===== src/rtl/tdm_dmux_rx.sv =====
// tdm_dmux_rx: serial TDM receiver / channel demultiplexer.
// Hunts for the frame-sync strobe, tracks frame alignment with a flywheel
// that tolerates MISS_LIMIT-1 consecutive missing syncs, and deserialises
// each MSB-first slot into its channel slice of ch_data.
// Optional feature, macro TDM_RX_PARITY_EN: each slot carries one extra
// trailing even-parity bit; mismatches are reported on parity_err.
//
// Handshake: there is no back-pressure. A bit is consumed on every clock
// with enable=1. ch_valid[k] is a one-cycle strobe meaning "slice k of
// ch_data was just reloaded"; the consumer must take it on that cycle.
// frame_done, sync_err and parity_err are one-cycle strobes; sync_lock is
// a level.
module tdm_dmux_rx #(
  parameter int NUM_CH     = 4,
  parameter int CH_WIDTH   = 8,
  parameter int MISS_LIMIT = 2
) (
  input  logic                       clk,
  input  logic                       rst,
  input  logic                       enable,
  input  logic                       sd_in,
  input  logic                       fs_in,
  output logic [NUM_CH*CH_WIDTH-1:0] ch_data,
  output logic [NUM_CH-1:0]          ch_valid,
  output logic                       frame_done,
  output logic                       sync_lock,
  output logic                       sync_err,
  output logic [NUM_CH-1:0]          parity_err
);

`ifdef TDM_RX_PARITY_EN
  localparam int SLOT = CH_WIDTH + 1;
  // Parity mode keeps all data bits; the parity bit itself is never stored.
  localparam int SHW  = CH_WIDTH;
`else
  localparam int SLOT = CH_WIDTH;
  // The final data bit comes straight from sd_in, so one bit fewer is kept.
  localparam int SHW  = CH_WIDTH - 1;
`endif
  localparam int BW = $clog2(SLOT);
  localparam int CW = $clog2(NUM_CH);
  localparam int MW = $clog2(MISS_LIMIT + 1);

  localparam logic [BW-1:0] LAST_BIT = BW'(SLOT - 1);
  localparam logic [CW-1:0] LAST_CH  = CW'(NUM_CH - 1);
  localparam logic [MW-1:0] MISS_MAX = MW'(MISS_LIMIT);

  typedef enum logic [0:0] {
    HUNT = 1'b0,
    RECV = 1'b1
  } state_e;

  // Current FSM state, kept as a named signal for checkers to bind to.
  state_e                     state_q, state_d;
  logic [BW-1:0]              bit_cnt_q, bit_cnt_d;
  logic [CW-1:0]              ch_cnt_q, ch_cnt_d;
  logic [MW-1:0]              miss_cnt_q, miss_cnt_d;
  logic [SHW-1:0]             shift_q, shift_d;

  logic [NUM_CH*CH_WIDTH-1:0] ch_data_d;
  logic [NUM_CH-1:0]          ch_valid_d;
  logic                       frame_done_d;
  logic                       sync_lock_d;
  logic                       sync_err_d;

  logic [CH_WIDTH-1:0]        word;
  logic [MW-1:0]              miss_inc;
  logic                       at_boundary;
  logic                       take_bit;

`ifdef TDM_RX_PARITY_EN
  logic [NUM_CH-1:0]          parity_err_q, parity_err_d;
  logic                       perr;
`endif

  // State register and all registered outputs; reset discards any partial word.
  always_ff @(posedge clk or posedge rst) begin
    if (rst) begin
      state_q      <= HUNT;
      bit_cnt_q    <= '0;
      ch_cnt_q     <= '0;
      miss_cnt_q   <= '0;
      shift_q      <= '0;
      ch_data      <= '0;
      ch_valid     <= '0;
      frame_done   <= 1'b0;
      sync_lock    <= 1'b0;
      sync_err     <= 1'b0;
`ifdef TDM_RX_PARITY_EN
      parity_err_q <= '0;
`endif
    end else begin
      state_q      <= state_d;
      bit_cnt_q    <= bit_cnt_d;
      ch_cnt_q     <= ch_cnt_d;
      miss_cnt_q   <= miss_cnt_d;
      shift_q      <= shift_d;
      ch_data      <= ch_data_d;
      ch_valid     <= ch_valid_d;
      frame_done   <= frame_done_d;
      sync_lock    <= sync_lock_d;
      sync_err     <= sync_err_d;
`ifdef TDM_RX_PARITY_EN
      parity_err_q <= parity_err_d;
`endif
    end
  end

`ifdef TDM_RX_PARITY_EN
  assign parity_err = parity_err_q;
`else
  assign parity_err = '0;
`endif

  // Next-state logic: alignment tracking, bit shifting and slot completion.
  always_comb begin
    state_d      = state_q;
    bit_cnt_d    = bit_cnt_q;
    ch_cnt_d     = ch_cnt_q;
    miss_cnt_d   = miss_cnt_q;
    shift_d      = shift_q;
    ch_data_d    = ch_data;
    ch_valid_d   = '0;
    frame_done_d = 1'b0;
    sync_lock_d  = sync_lock;
    sync_err_d   = 1'b0;
    take_bit     = 1'b0;
    at_boundary  = (bit_cnt_q == '0) && (ch_cnt_q == '0);
    miss_inc     = miss_cnt_q + MW'(1);
`ifdef TDM_RX_PARITY_EN
    parity_err_d = '0;
    word         = shift_q;
    perr         = ^{shift_q, sd_in};
`else
    word         = {shift_q, sd_in};
`endif

    if (enable) begin
      case (state_q)
        HUNT: begin
          if (fs_in) begin
            state_d    = RECV;
            ch_cnt_d   = '0;
            miss_cnt_d = '0;
            bit_cnt_d  = BW'(1);
            take_bit   = 1'b1;
          end
        end
        RECV: begin
          if (at_boundary) begin
            if (fs_in) begin
              miss_cnt_d  = '0;
              sync_lock_d = 1'b1;
              bit_cnt_d   = BW'(1);
              take_bit    = 1'b1;
            end else if (miss_inc == MISS_MAX) begin
              // Too many missing syncs: drop lock and discard this bit.
              state_d     = HUNT;
              miss_cnt_d  = MISS_MAX;
              sync_lock_d = 1'b0;
            end else begin
              // Flywheel: assume the frame started here anyway.
              miss_cnt_d = miss_inc;
              bit_cnt_d  = BW'(1);
              take_bit   = 1'b1;
            end
          end else if (fs_in) begin
            // Misplaced sync: abandon the partial slot and restart the frame.
            sync_err_d  = 1'b1;
            sync_lock_d = 1'b0;
            ch_cnt_d    = '0;
            miss_cnt_d  = '0;
            bit_cnt_d   = BW'(1);
            take_bit    = 1'b1;
          end else begin
            take_bit = 1'b1;
            if (bit_cnt_q == LAST_BIT) begin
              bit_cnt_d = '0;
              for (int k = 0; k < NUM_CH; k++) begin
                if (ch_cnt_q == CW'(k)) begin
                  ch_data_d[k*CH_WIDTH +: CH_WIDTH] = word;
                  ch_valid_d[k] = 1'b1;
`ifdef TDM_RX_PARITY_EN
                  parity_err_d[k] = perr;
`endif
                end
              end
              if (ch_cnt_q == LAST_CH) begin
                ch_cnt_d     = '0;
                frame_done_d = 1'b1;
              end else begin
                ch_cnt_d = ch_cnt_q + CW'(1);
              end
            end else begin
              bit_cnt_d = bit_cnt_q + BW'(1);
            end
          end
        end
        default: state_d = HUNT;
      endcase
    end

    if (take_bit) begin
      shift_d = SHW'({shift_q, sd_in});
    end
  end

endmodule

===== config.mk =====
export PLATFORM = asap7
export DESIGN_NAME = tdm_dmux_rx
export DESIGN_NICKNAME = d
export VERILOG_FILES = /design/src/rtl/tdm_dmux_rx.sv
export SDC_FILE = /design/constraint.sdc
export NUM_CORES = 1
export LEC_CHECK = 0
export BUFFER_PORTS_ARGS = -buffer_cell BUFx4_ASAP7_75t_R
export CORE_MARGIN = 1
export CORE_UTILIZATION = 25
export CORNER = WC
export CTS_CLUSTER_SIZE = 14
export DETAILED_ROUTE_END_ITERATION = 10
export GPL_ROUTABILITY_DRIVEN = 0
export GPL_TIMING_DRIVEN = 0
export SYNTH_ARGS = -nofsm -noshare
export SYNTH_HDL_FRONTEND = slang
export SYNTH_SLANG_ARGS = --single-unit

===== constraint.sdc =====
# times in ps, capacitances in fF
create_clock -name clk -period 440 [get_ports clk]
set_input_delay 44 -clock clk [delete_from_list [all_inputs] [get_ports clk]]
set_output_delay 44 -clock clk [all_outputs]
set_load 1 [all_outputs]

-- Word level (Yosys, flattened, before mapping)
Cells that the tools add are included.
- input port bits: 5
- output and inout bits: 43
- flip-flop bits (word level): 54
- logic and storage cells: 85
- eq/ne operators: 9
- bitwise gates (word level): 3
- add/subtract/negate cells: 3
- reduce and logical (&&, ||, !) cells: 12
- mux-type cells: 45
- operators by type and width (cell ; number):
    6-bit AND reduction ; 4
    1-bit two-way mux ; 21
    4-bit two-way mux ; 5
    2-bit two-way mux ; 9
    3-bit two-way mux ; 6
    2-bit one-hot mux with 2 select lines ; 2
    4-bit AND reduction ; 2
    2-bit equality test (second input constant) ; 3
    3-bit one-hot mux with 2 select lines ; 1
    2-bit by 1-bit adder with 2-bit output (second input constant) ; 2
    2-bit != test (second input constant) ; 2
    4-bit != test (second input constant) ; 1
    2-bit nonzero test ; 2
    3-bit by 1-bit adder with 3-bit output (second input constant) ; 1
    3-bit equality test (second input constant) ; 1
    3-bit zero test ; 1
    3-bit by 2-bit != test with 1-bit output (second input constant) ; 1
    1-bit NOT ; 3
    3-bit AND reduction ; 1
    2-bit by 1-bit equality test with 1-bit output (second input constant) ; 1
    2-bit zero test ; 1
    1-bit one-hot mux with 2 select lines ; 1
    1-bit logical AND ; 1

-- Depth between registers and ports, before layout
Gate-level depths: netlist (run 1).
- word-level depth: 7
- depth in mapped cells: 6
- gate-level depth less buffers: 4

-- Worst setup path after synthesis (run 1)
OpenSTA, ideal clock, no wires.
- kind: flip-flop to flip-flop
- from: reg bit_cnt_q[0]
- to: reg ch_data[23]
- buffers on the path: 1
- library setup time: 38.4 ps
- setup slack: 36.3 ps
- cell stages (with the launch flop): 6
- data required time: 401.6 ps
- clock period less this slack: 403.7 ps
- arrival time: 365.3 ps
- cells stage by stage: DFFASRHQNx1 OR4x1 OR5x2 BUFx3 AND2x2 AOI21x1
- longest elaborated chain between the ends: 4
- elaborated cells between the ends (all ways): 5
- classes of those cells: eq/ne (1); bitwise (1); reduce/logical (3)
- ends and longest elaborated chain (item ; RTL line ; RTL):
    start: declaration ; 55 ; logic [BW-1:0] bit_cnt_q, bit_cnt_d;
    start signal: assignment ; 94 ; bit_cnt_q <= bit_cnt_d;
    3-bit zero test ; 128 ; at_boundary = (bit_cnt_q == '0) && (ch_cnt_q == '0);
    1-bit logical AND ; 128 ;
    1-bit NOT (no source line) ; -- ;
    6-bit AND reduction (no source line) * ; -- ;
    end signal: assignment ; 98 ; ch_data <= ch_data_d;
    end: declaration ; 23 ; output logic [NUM_CH*CH_WIDTH-1:0] ch_data,
Mark *: on every way between the ends. The rest lies on a longest branch, timed or not.
A chain may end at the register's enable or synchronous reset.

-- Worst setup path after layout (run 1)
- from: reg bit_cnt_q[0]
- to: reg ch_data[24]
The elaborated chain is that of the path after synthesis.

==> qor.yml, run 1 <==
run_status:
  status: "finished clean"
route:
  routed_wl_um: 720
  vias: 2466
  drt_iter0_drc: 35
  route.detailed.drc: 0
  top_layer: "M5"
  avgRoutedWirePerCell_um: 1.60
  wl_m2_um: 284
  m4WireLength_um: 52
  wl_m3_um: 361
  vias_per_cell: 5.48
  final_antenna_net_count: 0
  first_pass_iters: 2
clock_tree:
  cts.clk_slew.worst_paths_ps: 44
  cts-root-buf: "BUFx4"
  cts_buffers: 5
  cts_max_level: 2
  clock_path_buffers: 2
  cts_tree: "done"
  clkSinkCount: 53
  post_cts_resized: 0
  clkLatencyLatePin_ps: 84
setup_path:
  reg2reg_setup_slack_ps: 12
  worstSetupEndpoint: "ch_data[24]"
  path_class: "reg2reg"
  cp-start-kind: "register"
  cp-startpoint: "bit_cnt_q[0]"
  crit_required_ps: 499
  critical_path_arrival_ps: 487
  cp-end-kind: "register"
  rr_worst_depth: 5
  cp_max_fo: 10
  rr_endpoint: "ch_data[24]"
  reg2reg_from: "bit_cnt_q[0]"
pwr:
  p_leak_nw: 540
  powerDensity_nw_per_um2: 4840
  power_uw: 234
  ir_drop_uv: 1410
flow_run:
  drv_cap: 0
cells_and_area:
  syn2layout_area_growth_pct: 29.6
  drive_above_1_share: 0.351
  diodes: 0
  seq_area_um2: 20.1
  nets: 366
  fillers: 715
  multi_input_area_um2: 12.9
global_routing:
  grt_max_degree: 30
  grt.overflow.total: 0
  grt.total_usage: 0.0443
  grt_pass1_vias: 2327
  grt_first_pass_wirelength_um: 1130
logic_synthesis:
  yosys-top-cells-count: "53 x DFFASRHQNx1, 50 x INVx1, 29 x AOI21x1"
  synth_top_cells_by_area: "DFFASRHQNx1 54%, AOI21x1 9.1%, INVx1 5.9%"
  yosys.area.top_type: "DFFASRHQNx1"
  synth_fa_ha_area_frac: 0
  synth_compound_area_frac: 0.200
  syn_area_um2: 37.3
  synth_xor_area_frac: 0.00430
  seq_area_frac_synth: 0.538
  synthSimpleGateAreaFrac: 0.143
  syn_area_per_cell_um2: 0.149
  synthFlopType: "DFFASRHQNx1"
  synth.top_cell.area_share: 0.538
  ys_seq_elements: 53
  synth_cells: 251
  synth.distinct_cells: 32
  yosysWarnings: 1
  synth.most_common_cell: "DFFASRHQNx1"
  postSynth.asyncResetShare: 1.00
  synth_comb_area_leader: "compound AO/OA/AOI/OAI gates"
die:
  core_um2: 144
  dieArea_um2: 202
  num_rows: 44
  num_io_pins: 48
  start_util: 0.258
  fp.dieH_um: 14.2
  dieWidth_um: 14.2
sta:
  fin_setup_tns_ps: 0
  fmax_mhz: 2340
  worstMarginPinSlew_ps: 163
  setup_violations: 0
  rsz0062_at_grt: "no"
  hold_viol: 0
  fin_crit_sh: 0.972
  relSlewSlack: 0.491
  whs_ps: 0.736
  slew_violations: 0
  layout_min_cycle_time_ps: 428
  skew_ps: 5.64
place:
  dp_hpwl_um: 535
  io_buffers: 42
worst_hold_path:
  whs_path_depth: 3
  hp-class: "in2reg"
## cells by family (layout without fill, tap and decap cells)
| kind of cell | count (synthesis) | after routing |
|---|---|---|
| flops | 53 | 53 |
| compound gates | 64 | 64 |
| xor+xnor | 1 | 1 |
| simple gates | 57 | 57 |
| buf+inv | 74 | 130 |
| other cells | 2 | 57 |
## registers in the layout (all words and copies together), names as in the netlist
name / flops
bit_cnt_q: 3
ch_valid: 4
shift_q: 7
ch_data: 32
ch_cnt_q: 2
sync_err: 1
miss_cnt_q: 2
state_q: 1
sync_lock: 1
## metrics by stage
step | setup WS, ps | area, um^2 | util | cells
2_1_floorplan | 36.3 | 39.7 | - | 306
3_3_place_gp | 17.0 | 46.6 | 0.323 | 436
3_5_place_dp | 14.5 | 46.9 | 0.325 | 437
4_1_cts | 8.82 | 48.1 | 0.333 | 447
5_1_grt | 1.44 | 48.3 | 0.335 | 450
6_report | 12.2 | 48.3 | 0.335 | 450
## where the power goes
| part | total (mW) | switching, mW | internal [mW] | leakage, nW |
|---|---|---|---|---|
| Combinational | 0.0555 | 0.0309 | 0.0242 | 376 |
| Sequential | 0.108 | 0.00543 | 0.103 | 144 |
| Clock | 0.0699 | 0.0343 | 0.0355 | 19.1 |
## critical path, cell delays in order, from the launching register on
cell and delay [ps]:
DFFASRHQNx1 123, OR4x1 84, OR4x1 68, BUFx6f 37, NOR2x2 41, OA21x2 46
## layer usage
layer / up-vias / global-route usage
M7: - / 0
M6: 0 / 0
M5: 0 / 0.0111
M4: 30 / 0.0156
M3: 113 / 0.0906
M2: 1374 / 0.0981
M1: 949 / -
## cell usage in the layout, fill, tap and decap left out, drive strengths merged, types with 4 or more instances in the layout
cell type	count
AND2	24
AND3	12
AO21	6
AOI21	29
AOI22	7
BUF	80
DFFASRHQN	53
INV	50
NAND2	5
OA21	13
OAI21	4
OR4	4
TIEHI	53
TIELO	4
## area by class of cell
type | count | area share
tap | 88 | 0.0531
buffer | 24 | 0.0413
sequential | 53 | 0.416
timing repair buffer | 48 | 0.103
clock buffer | 8 | 0.0220
tie | 57 | 0.0516
inverter | 50 | 0.0458
multi-input combinational | 122 | 0.268
## worst min path at each step
stage / end / from
3_5_place_dp: miss_cnt_q[0] / enable
3_3_place_gp: miss_cnt_q[0] / enable
4_1_cts: shift_q[0] / sd_in
6_report: shift_q[0] / sd_in
5_1_grt: shift_q[0] / sd_in
2_1_floorplan: shift_q[0] / sd_in
## timing repair
action,CTS,global route
setup buffers,0,3
endpoints found under the setup margin,0,12
hold buffers,2,0
hold endpoints to repair,25,0
(Power assumes the default switching activity.)
==> run 2: changes to the inputs <==
--- a/config.mk
+++ b/config.mk
@@ -6,6 +6,7 @@
 export NUM_CORES = 1
 export LEC_CHECK = 0
 export BUFFER_PORTS_ARGS = -buffer_cell BUFx4_ASAP7_75t_R
+export CAP_MARGIN = 20
 export CORE_MARGIN = 1
 export CORE_UTILIZATION = 25
 export CORNER = WC
@@ -13,6 +14,7 @@
 export DETAILED_ROUTE_END_ITERATION = 10
 export GPL_ROUTABILITY_DRIVEN = 0
 export GPL_TIMING_DRIVEN = 0
+export PLACE_DENSITY_LB_ADDON = 0.12
 export SYNTH_ARGS = -nofsm -noshare
 export SYNTH_HDL_FRONTEND = slang
 export SYNTH_SLANG_ARGS = --single-unit
==> constraint.sdc (replaced) <==
# times in ps, capacitances in fF
create_clock -name clk -period 360 [get_ports clk]
set_input_delay 36 -clock clk [delete_from_list [all_inputs] [get_ports clk]]
set_output_delay 36 -clock clk [all_outputs]
set_load 1 [all_outputs]
==> run 2 against run 1 <==
The run now ends with setup timing unresolved. Final cell count rose by 4.9%. Core utilization rose by 2.4 points. Cell area rose by 7.0%. Worst hold slack improved by 9.4 ps. First-iteration DRC count rose by 26%. Die area did not move. Critical path type unchanged.
==> qor.yml, run 2 (synthesis results as in run 1) <==
run_status:
  status: "complete, but fails checks"
  violations: "setup timing"
cells_and_area:
  diodes: 0
  largest_reg_flops: 32
  nets: 389
  seq_area_um2: 20.1
  final_cell_mix: "53 x DFFASRHQNx1, 53 x TIEHIx1, 49 x INVx1"
  drive_above_1_share: 0.398
  multi_input_area_um2: 14.0
  top_regs: "ch_data (32), shift_q (7), ch_valid (4)"
  syn2layout_area_growth_pct: 38.7
  fillers: 741
  largest_register: "ch_data"
route:
  final_antenna_net_count: 0
  m4WireLength_um: 51
  wl_m2_um: 317
  wl_m3_um: 402
  routed_wl_um: 794
  vias_per_cell: 5.45
  drt_iter0_drc: 44
  first_pass_iters: 4
  vias: 2572
  route.detailed.drc: 0
  avgRoutedWirePerCell_um: 1.68
setup_path:
  cp_max_fo: 4
  path_class: "reg2reg"
  cp-end-kind: "register"
  cp-start-kind: "register"
  rr_worst_depth: 5
  cp-startpoint: "bit_cnt_q[0]"
  rr_endpoint: "ch_data[2]"
  crit_required_ps: 416
  reg2reg_from: "bit_cnt_q[0]"
  reg2reg_setup_slack_ps: -38
  worstSetupEndpoint: "ch_data[2]"
  critical_path_arrival_ps: 453
die:
  dieArea_um2: 202
  core_um2: 144
  num_io_pins: 48
  dieWidth_um: 14.2
  fp.dieH_um: 14.2
  start_util: 0.258
  num_rows: 44
sta:
  fin_setup_tns_ps: -1092
  worstMarginPinSlew_ps: 132
  skew_ps: 6.30
  setup_violations: 48
  hold_viol: 0
  fmax_mhz: 2520
  rsz0062_at_grt: "yes"
  relSlewSlack: 0.587
  layout_min_cycle_time_ps: 398
  fin_crit_sh: 1.10
  layout_setup_ws_ps: -37.5
  slew_violations: 0
global_routing:
  grt_use_m3: 0.105
  grt_first_pass_wirelength_um: 1260
  grtUsagem2: 0.110
  grt_max_degree: 29
  grt.total_usage: 0.0502
  grt.overflow.total: 0
  grt_busiest_layer: "M2"
  m4_usage: 0.0148
  grt_pass1_vias: 2500
pwr:
  ir_drop_uv: 1740
  power_uw: 280
  p_leak_nw: 643
  powerDensity_nw_per_um2: 5420
clock_tree:
  cts_tree: "done"
  cts_max_level: 2
  cts-root-buf: "BUFx4"
  clkSinkCount: 53
  cts.clk_slew.worst_paths_ps: 44
  clock_path_buffers: 2
  clkLatencyLatePin_ps: 84
  cts_buffers: 5
worst_hold_path:
  hp-class: "in2async"
place:
  dp_hpwl_um: 541
  io_buffers: 42
flow_run:
  drv_cap: 0
==> run 2: worst max-delay path: stages, from the launching register on <==
cell,delay [ps]
DFFASRHQNx1,103
OR4x1,77
OR5x2,99
BUFx3,42
AND2x4,30
AOI21x1,16
==> run 2: final cells by class <==
| type | instances | share of cell area |
|---|---|---|
| tap | 88 | 0.0496 |
| multi-input combinational | 122 | 0.270 |
| timing repair buffer | 72 | 0.143 |
| inverter | 50 | 0.0428 |
| sequential | 53 | 0.388 |
| clock buffer | 6 | 0.0132 |
| tie | 57 | 0.0482 |
| clock inverter | 1 | 0.00169 |
| buffer | 23 | 0.0428 |
==> run 2: per-layer routing <==
layer	part of all wire	vias to the layer above
M7	0	-
M6	0	0
M5	0.029	0
M4	0.064	30
M3	0.51	113
M2	0.40	1435
M1	-	994
==> run 2: worst min path at each step <==
stage,start,endpoint,cells past startpoint
after floorplan,sd_in,shift_q[0],2
after global placement,enable,miss_cnt_q[0],2
after detailed placement,enable,miss_cnt_q[0],2
after CTS,rst,ch_data[7],3
after global routing,rst,ch_data[7],3
final,rst,ch_data[7],3
==> run 2: power by group <==
group          total (mW)  switching (mW)  leakage, nW  internal (mW)
clock              0.0700          0.0418         13.0         0.0282
sequential          0.132         0.00611          144          0.126
combinational      0.0784          0.0412          486         0.0367
total               0.280          0.0891          643          0.191
==> run 2: metrics by stage <==
stage	setup WS, ps	hold slack [ps]	std cells	utilization	area [um^2]
floorplan	-41.4	40.9	306	-	40.5
global route	-46.0	9.00	472	0.358	51.7
CTS	-34.9	10.7	471	0.357	51.5
global placement	-67.8	74.3	436	0.328	47.4
detailed placement	-66.7	72.8	437	0.331	47.7
finish	-37.5	10.1	472	0.358	51.7
==> run 2: timing repair <==
action                                  CTS  global route
setup buffers                            20             2
gates cloned                              3             0
hold buffers                              4             0
endpoints found under the hold margin    31             0
gates resized for setup                  21             8
pin swaps                                 8             5
endpoints found under the setup margin   49            48
